===== config.mk =====
export PLATFORM = asap7
export DESIGN_NAME = cache_traffic_gen
export DESIGN_NICKNAME = d
export VERILOG_FILES = /design/src/rtl/cache_traffic_gen.sv
export SDC_FILE = /design/constraint.sdc
export NUM_CORES = 2
export LEC_CHECK = 0
export BUFFER_PORTS_ARGS = -buffer_cell BUFx2_ASAP7_75t_R
export CAP_MARGIN = 20
export CORE_MARGIN = 0.5
export CORE_UTILIZATION = 56
export CORNER = BC
export CTS_CLUSTER_SIZE = 16
export DETAILED_ROUTE_END_ITERATION = 7
export PLACE_DENSITY = 0.88
export SLEW_MARGIN = 20
export SYNTH_ARGS = -nofsm -noshare
export SYNTH_HDL_FRONTEND = slang
export SYNTH_SLANG_ARGS = --single-unit

===== constraint.sdc =====
# times in ps, capacitances in fF
create_clock -name clk_i -period 507 [get_ports clk_i]
set_clock_uncertainty 20 [all_clocks]
set_input_delay 76.05 -clock clk_i [delete_from_list [all_inputs] [get_ports clk_i]]
set_output_delay 76.05 -clock clk_i [all_outputs]
set_load 5 [all_outputs]

===== src/rtl/cache_traffic_gen.sv =====
// rtl/cache_traffic_gen.sv - CPU-port traffic generator with hit/miss statistics (optional watchdog: TRAFFIC_TIMEOUT_EN)
module cache_traffic_gen #(
  parameter int unsigned          ADDR_W         = 32,
  parameter int unsigned          DATA_W         = 512,
  parameter int unsigned          CNT_W          = 32,
  parameter logic [31:0]          LFSR_SEED      = 32'hACE12468,
  parameter int unsigned          TIMEOUT_CYCLES = 1024
) (
  input  logic              clk_i,
  input  logic              rst_ni,
  input  logic              start_i,
  input  logic              abort_i,
  input  logic [1:0]        mode_i,
  input  logic [CNT_W-1:0]  num_accesses_i,
  input  logic [7:0]        write_pct_i,
  input  logic [ADDR_W-1:0] base_addr_i,
  input  logic [ADDR_W-1:0] region_mask_i,
  input  logic [ADDR_W-1:0] stride_i,
  output logic              cpu_read_o,
  output logic              cpu_write_o,
  output logic [ADDR_W-1:0] cpu_address_o,
  output logic [DATA_W-1:0] cpu_write_data_o,
  input  logic              cache_hit_i,
  input  logic              cache_miss_i,
  input  logic              done_signal_i,
  output logic              busy_o,
  output logic              finished_o,
  output logic [CNT_W-1:0]  hit_count_o,
  output logic [CNT_W-1:0]  miss_count_o,
  output logic              timeout_err_o
);

  localparam logic [31:0] SEED = (LFSR_SEED == 32'h0) ? 32'h1 : LFSR_SEED;
  localparam logic [31:0] TAPS = 32'h80200003;

  typedef enum logic [2:0] {IDLE, SETUP, ISSUE, WAIT_DONE, GAP, FIN} state_t;

  state_t            state_q, state_d;
  logic [31:0]       lfsr_q, lfsr_d;
  logic [ADDR_W-1:0] addr_q, addr_d;
  logic [DATA_W-1:0] data_q, data_d;
  logic              is_write_q, is_write_d;
  logic [1:0]        mode_q;
  logic [CNT_W-1:0]  num_q, idx_q, idx_inc;
  logic [7:0]        wpct_q;
  logic [ADDR_W-1:0] base_q, mask_q, stride_q, stride_acc_q;
  logic [CNT_W-1:0]  hit_q, miss_q;
  logic              finished_q, counted_q, abort_seen_q;
  logic              req_active, wdog_expire;
  logic [ADDR_W-1:0] lfsr_ext;

  assign req_active       = (state_q == ISSUE) || (state_q == WAIT_DONE);
  assign cpu_read_o       = req_active && !is_write_q;
  assign cpu_write_o      = req_active && is_write_q;
  assign cpu_address_o    = addr_q;
  assign cpu_write_data_o = data_q;
  assign busy_o           = (state_q != IDLE) && (state_q != FIN);
  assign finished_o       = finished_q;
  assign hit_count_o      = hit_q;
  assign miss_count_o     = miss_q;
  assign idx_inc          = idx_q + CNT_W'(1);

`ifdef TRAFFIC_TIMEOUT_EN
  logic [31:0] wdog_q;
  logic        timeout_err_q;

  assign wdog_expire   = req_active && !done_signal_i && (wdog_q == 32'(TIMEOUT_CYCLES - 1));
  assign timeout_err_o = timeout_err_q;

  // Watchdog: counts request cycles of the current access; error is sticky until the next start.
  always_ff @(posedge clk_i or negedge rst_ni) begin
    if (!rst_ni) begin
      wdog_q        <= '0;
      timeout_err_q <= 1'b0;
    end else begin
      if (state_q == SETUP)   wdog_q <= '0;
      else if (req_active)    wdog_q <= wdog_q + 32'd1;
      if (state_q == IDLE && start_i) timeout_err_q <= 1'b0;
      else if (wdog_expire)           timeout_err_q <= 1'b1;
    end
  end
`else
  assign wdog_expire   = 1'b0;
  assign timeout_err_o = 1'b0;
`endif

  // Next LFSR value, address, write select and write data for the access being set up.
  always_comb begin
    lfsr_d   = (lfsr_q >> 1) ^ (lfsr_q[0] ? TAPS : 32'h0);
    lfsr_ext = ADDR_W'(lfsr_d);
    case (mode_q)
      2'd1:    addr_d = base_q + (lfsr_ext & mask_q);
      2'd2:    addr_d = base_q + stride_acc_q;
      default: addr_d = lfsr_ext;
    endcase
    is_write_d = ({1'b0, lfsr_d[31:25]} < wpct_q);
    data_d = '0;
    for (int k = 0; k < DATA_W / 32; k++) begin
      data_d[k*32 +: 32] = lfsr_d + 32'(k);
    end
  end

  // FSM next state: one access per SETUP/ISSUE/WAIT_DONE/GAP loop.
  always_comb begin
    state_d = state_q;
    case (state_q)
      IDLE:  if (start_i) state_d = (num_accesses_i == '0) ? FIN : SETUP;
      SETUP: state_d = ISSUE;
      ISSUE, WAIT_DONE: begin
        if (done_signal_i)    state_d = GAP;
        else if (wdog_expire) state_d = FIN;
        else                  state_d = WAIT_DONE;
      end
      GAP:   state_d = ((idx_inc == num_q) || abort_seen_q || abort_i) ? FIN : SETUP;
      FIN:   state_d = IDLE;
      default: state_d = IDLE;
    endcase
  end

  // FSM state register.
  always_ff @(posedge clk_i or negedge rst_ni) begin
    if (!rst_ni) state_q <= IDLE;
    else         state_q <= state_d;
  end

  // Datapath: run configuration, LFSR, request registers, index and statistics.
  always_ff @(posedge clk_i or negedge rst_ni) begin
    if (!rst_ni) begin
      lfsr_q       <= SEED;
      addr_q       <= '0;
      data_q       <= '0;
      is_write_q   <= 1'b0;
      mode_q       <= '0;
      num_q        <= '0;
      idx_q        <= '0;
      wpct_q       <= '0;
      base_q       <= '0;
      mask_q       <= '0;
      stride_q     <= '0;
      stride_acc_q <= '0;
      hit_q        <= '0;
      miss_q       <= '0;
      finished_q   <= 1'b0;
      counted_q    <= 1'b0;
      abort_seen_q <= 1'b0;
    end else begin
      case (state_q)
        IDLE: if (start_i) begin
          mode_q       <= mode_i;
          num_q        <= num_accesses_i;
          wpct_q       <= write_pct_i;
          base_q       <= base_addr_i;
          mask_q       <= region_mask_i;
          stride_q     <= stride_i;
          stride_acc_q <= '0;
          idx_q        <= '0;
          hit_q        <= '0;
          miss_q       <= '0;
          finished_q   <= 1'b0;
          abort_seen_q <= 1'b0;
        end
        SETUP: begin
          lfsr_q     <= lfsr_d;
          addr_q     <= addr_d;
          data_q     <= data_d;
          is_write_q <= is_write_d;
          counted_q  <= 1'b0;
        end
        ISSUE, WAIT_DONE: begin
          // Only the first hit/miss cycle of an access is counted; hit+miss together is a miss.
          if (!counted_q && (cache_hit_i || cache_miss_i)) begin
            counted_q <= 1'b1;
            if (cache_miss_i) begin
              if (miss_q != '1) miss_q <= miss_q + CNT_W'(1);
            end else begin
              if (hit_q != '1) hit_q <= hit_q + CNT_W'(1);
            end
          end
        end
        GAP: begin
          idx_q        <= idx_inc;
          stride_acc_q <= stride_acc_q + stride_q;
        end
        FIN: finished_q <= 1'b1;
        default: ;
      endcase
      if (busy_o && abort_i) abort_seen_q <= 1'b1;
    end
  end

endmodule

==> qor.yml <==
status:
  status: "finished clean"
power_and_ir_drop:
  power.density_nw_per_um2: 24700
  p_total_mw: 20.21
  p_leak_nw: 441.6
  peakVddDrop_mv: 9.518
final_layout:
  num_antenna_cells: 0
  nets: 6896
  layout_commonest_cell: "BUFx2"
  multiInputGateArea_um2: 337.3
  largest_reg_flops: 459
  fillCellCount: 5791
  synthToLayoutAreaGrowth_pct: 17.00
  final_cell_mix: "BUFx2 (1,036), DFFASRHQNx1 (796), TIEHIx1 (796)"
  regArea_um2: 301.7
  layout-drive-gt1-share_pct: 35.39
timing:
  rsz0062_at_grt: "false"
  setup_tns_ps: 0
  post-route-min-period_ps: 454.1
  relSlewSlack_pct: 16.54
  max_slew.worst_pin.slew_ps: 267.1
  period_share_pct: 89.57
  setup_viol: 0
  fmax_mhz: 2202
  final-max-slew-violation-count: 0
  final-hold-violation-count: 0
  layout_setup_ws_ps: 52.87
routing:
  firstDrtPassIters: 5
  wl_per_cell_um: 3.087
  drt_iter0_drc: 1871
  vias: 57590
  vias_per_cell: 8.138
  drt_drc_violations_left: 0
  routed_wirelength_um: 21850
  final_antenna_net_count: 0
floorplanning:
  die_area_um2: 1320
  start_util_pct: 56.49
  chipWidth_um: 36.34
  ios: 758
  die_y_um: 36.34
  row_count: 130
  coreArea_um2: 1238
clock_network:
  tritoncts: "done"
  cts_buffers: 55
  clkTransAtPathRegs_ps: 12
  clock_latency_ps: 85
  cts_root_buffer: "BUFx8"
  htreeDepth: 2
  cts-resized-gates: 0
  cts.path.max_buffers: 3
  cts_sinks: 796
run:
  drv_cap: 0
global_routing:
  grt_pass1_vias: 49400
  overflow: 0
  track_usage_pct: 19.17
  grt_pass1_wl_um: 30690
  grt_max_degree: 112
placed_design:
  dp_hpwl_um: 15830
  place_congestion: 0.6425
  port_buffers: 756
  pre_cts_slack_ps: 63.65
critical_path:
  cp_slowest_stage_delay_ps: 56
  critical_path_class: "reg2reg"
  cp.arrival_ps: 500
  cp-end-kind: "register"
  critPathRequiredTime_ps: 553
  crit_slowest_cell: "DFFASRHQNx1"
  worstPathCellList: "XNOR2x2, OR2x2, OAI22x1, FAx1, AND2x2, AO221x1, OA211x2, OR3x1, AO32x1, OA211x2, OA21x2, OR3x1, AO32x1, AOI21x1"
  crit_path_max_fanout: 11
  start_kind: "register"
synth:
  synth_top_cell_by_area: "DFFASRHQNx1"
  synth_warnings: 1
  synth.distinct_cells: 45
  async_flop_share_pct: 100.0
  syn-cell-area_um2: 699.2
  avgSynthCellArea_um2: 0.1354
  yosysTopAreaCellShare_pct: 43.16
  seq_area_frac_synth_pct: 43.16
  synthCells: 5165
  synth.area.top_cells: "DFFASRHQNx1 (43%), AO21x1 (9.2%), XNOR2x2 (5.0%)"
  ys_seq_elements: 796
  ys.flop_type: "DFFASRHQNx1"
worst_hold_path:
  hold_path_class: "in2reg"
-- path summary, 6_finish.rpt --
kind                                               start                            end  slack (ps)  cells after the start
setup / recovery                   lfsr_q[1]$_DFFE_PN0P_  cpu_address_o[22]$_DFFE_PN0P_          53                     14
hold / removal                               stride_i[3]        stride_q[3]$_DFFE_PN0P_           7                      4
setup reg to reg                   lfsr_q[1]$_DFFE_PN0P_  cpu_address_o[22]$_DFFE_PN0P_          53                     14
hold reg to reg            cpu_address_o[14]$_DFFE_PN0P_  cpu_address_o[14]$_DFFE_PN0P_          19                      1
max in group asynchronous                         rst_ni       stride_q[11]$_DFFE_PN0P_         321                      5
min in group asynchronous                         rst_ni         lfsr_q[13]$_DFFE_PN1P_          10                      3
-- per-layer routing --
| metal | track usage [%] | vias up | wire length (um) | share of wire [%] |
|---|---|---|---|---|
| M1 | - | 19200 | - | - |
| M4 | 8.450 | 1039 | 4360 | 20 |
| M6 | 0.2768 | 11 | 73 | 0.33 |
| M2 | 41.15 | 30460 | 5756 | 26 |
| M5 | 5.666 | 59 | 1119 | 5.1 |
| M3 | 39.07 | 6826 | 10520 | 48 |
| M7 | 0.09241 | - | 12 | 0.055 |
-- critical path, delay by kind of cell, from the launching register on --
kind / cells / cell delay [ps]
AO/OA/AOI/OAI: 8 / 184
XOR/XNOR: 1 / 47
adder cells (fa/ha/maj): 1 / 29
flip-flops: 1 / 56
AND/OR/NAND/NOR: 4 / 97
-- stage by stage --
stage	hold slack [ps]	util [%]	cells	area [um^2]
6_report	7.156	66.10	7077	818.1
5_1_grt	2.443	66.10	7077	818.1
4_1_cts	0.03918	66.02	7074	817.1
3_5_place_dp	18.80	62.92	6734	778.8
3_3_place_gp	18.19	62.92	6734	778.8
2_1_floorplan	16.87	-	5960	734.0
-- synth_stat cells (all sizes together) (8+ instances only) --
| cell | count |
|---|---|
| DFFASRHQN | 796 |
| AO21 | 736 |
| INV | 673 |
| BUF | 416 |
| AND2 | 286 |
| OR3 | 267 |
| AND3 | 224 |
| OAI21 | 224 |
| XNOR2 | 219 |
| NAND2 | 202 |
| OR2 | 195 |
| NOR2 | 193 |
| OA21 | 173 |
| XOR2 | 116 |
| OA211 | 111 |
| AOI21 | 71 |
| OR4 | 61 |
| MAJ | 57 |
| AO32 | 28 |
| OR5 | 20 |
| OAI22 | 15 |
| AO22 | 13 |
| AOI22 | 11 |
| AO221 | 8 |
| NAND3 | 8 |
| OA31 | 8 |
-- logic make-up after synthesis --
| logic type | after synthesis | synth area share (%) |
|---|---|---|
| AOI/OAI and AO/OA | 1418 | 20.66 |
| xor gates and xnor gates | 335 | 7.686 |
| adders and majority gates | 59 | 1.128 |
| buffers and inverters | 1089 | 8.635 |
| DFF | 796 | 43.16 |
| other | 2 | 0.01251 |
| and+or+nand+nor | 1466 | 18.72 |
-- cell type report --
type | count | share of cell area, %
tie | 797 | 4.261
clock buffer | 56 | 2.107
tap | 326 | 1.162
clock inverter | 3 | 0.07307
sequential | 796 | 36.88
inverter | 673 | 3.598
timing repair buffer | 1148 | 10.69
multi-input combinational | 3278 | 41.22
-- where the power goes --
| part | leakage, nW | switching, mW | internal, mW |
|---|---|---|---|
| sequential | 91.6 | 0.775 | 3.89 |
| clock | 17.8 | 0.864 | 0.982 |
| combinational | 332 | 7.73 | 5.97 |
-- what timing repair did --
item                                   in CTS  in global routing
hold buffers                              281                  0
setup buffers                               0                  0
endpoints found under the hold margin     174                  0
Power figures use the tool's default switching activity.
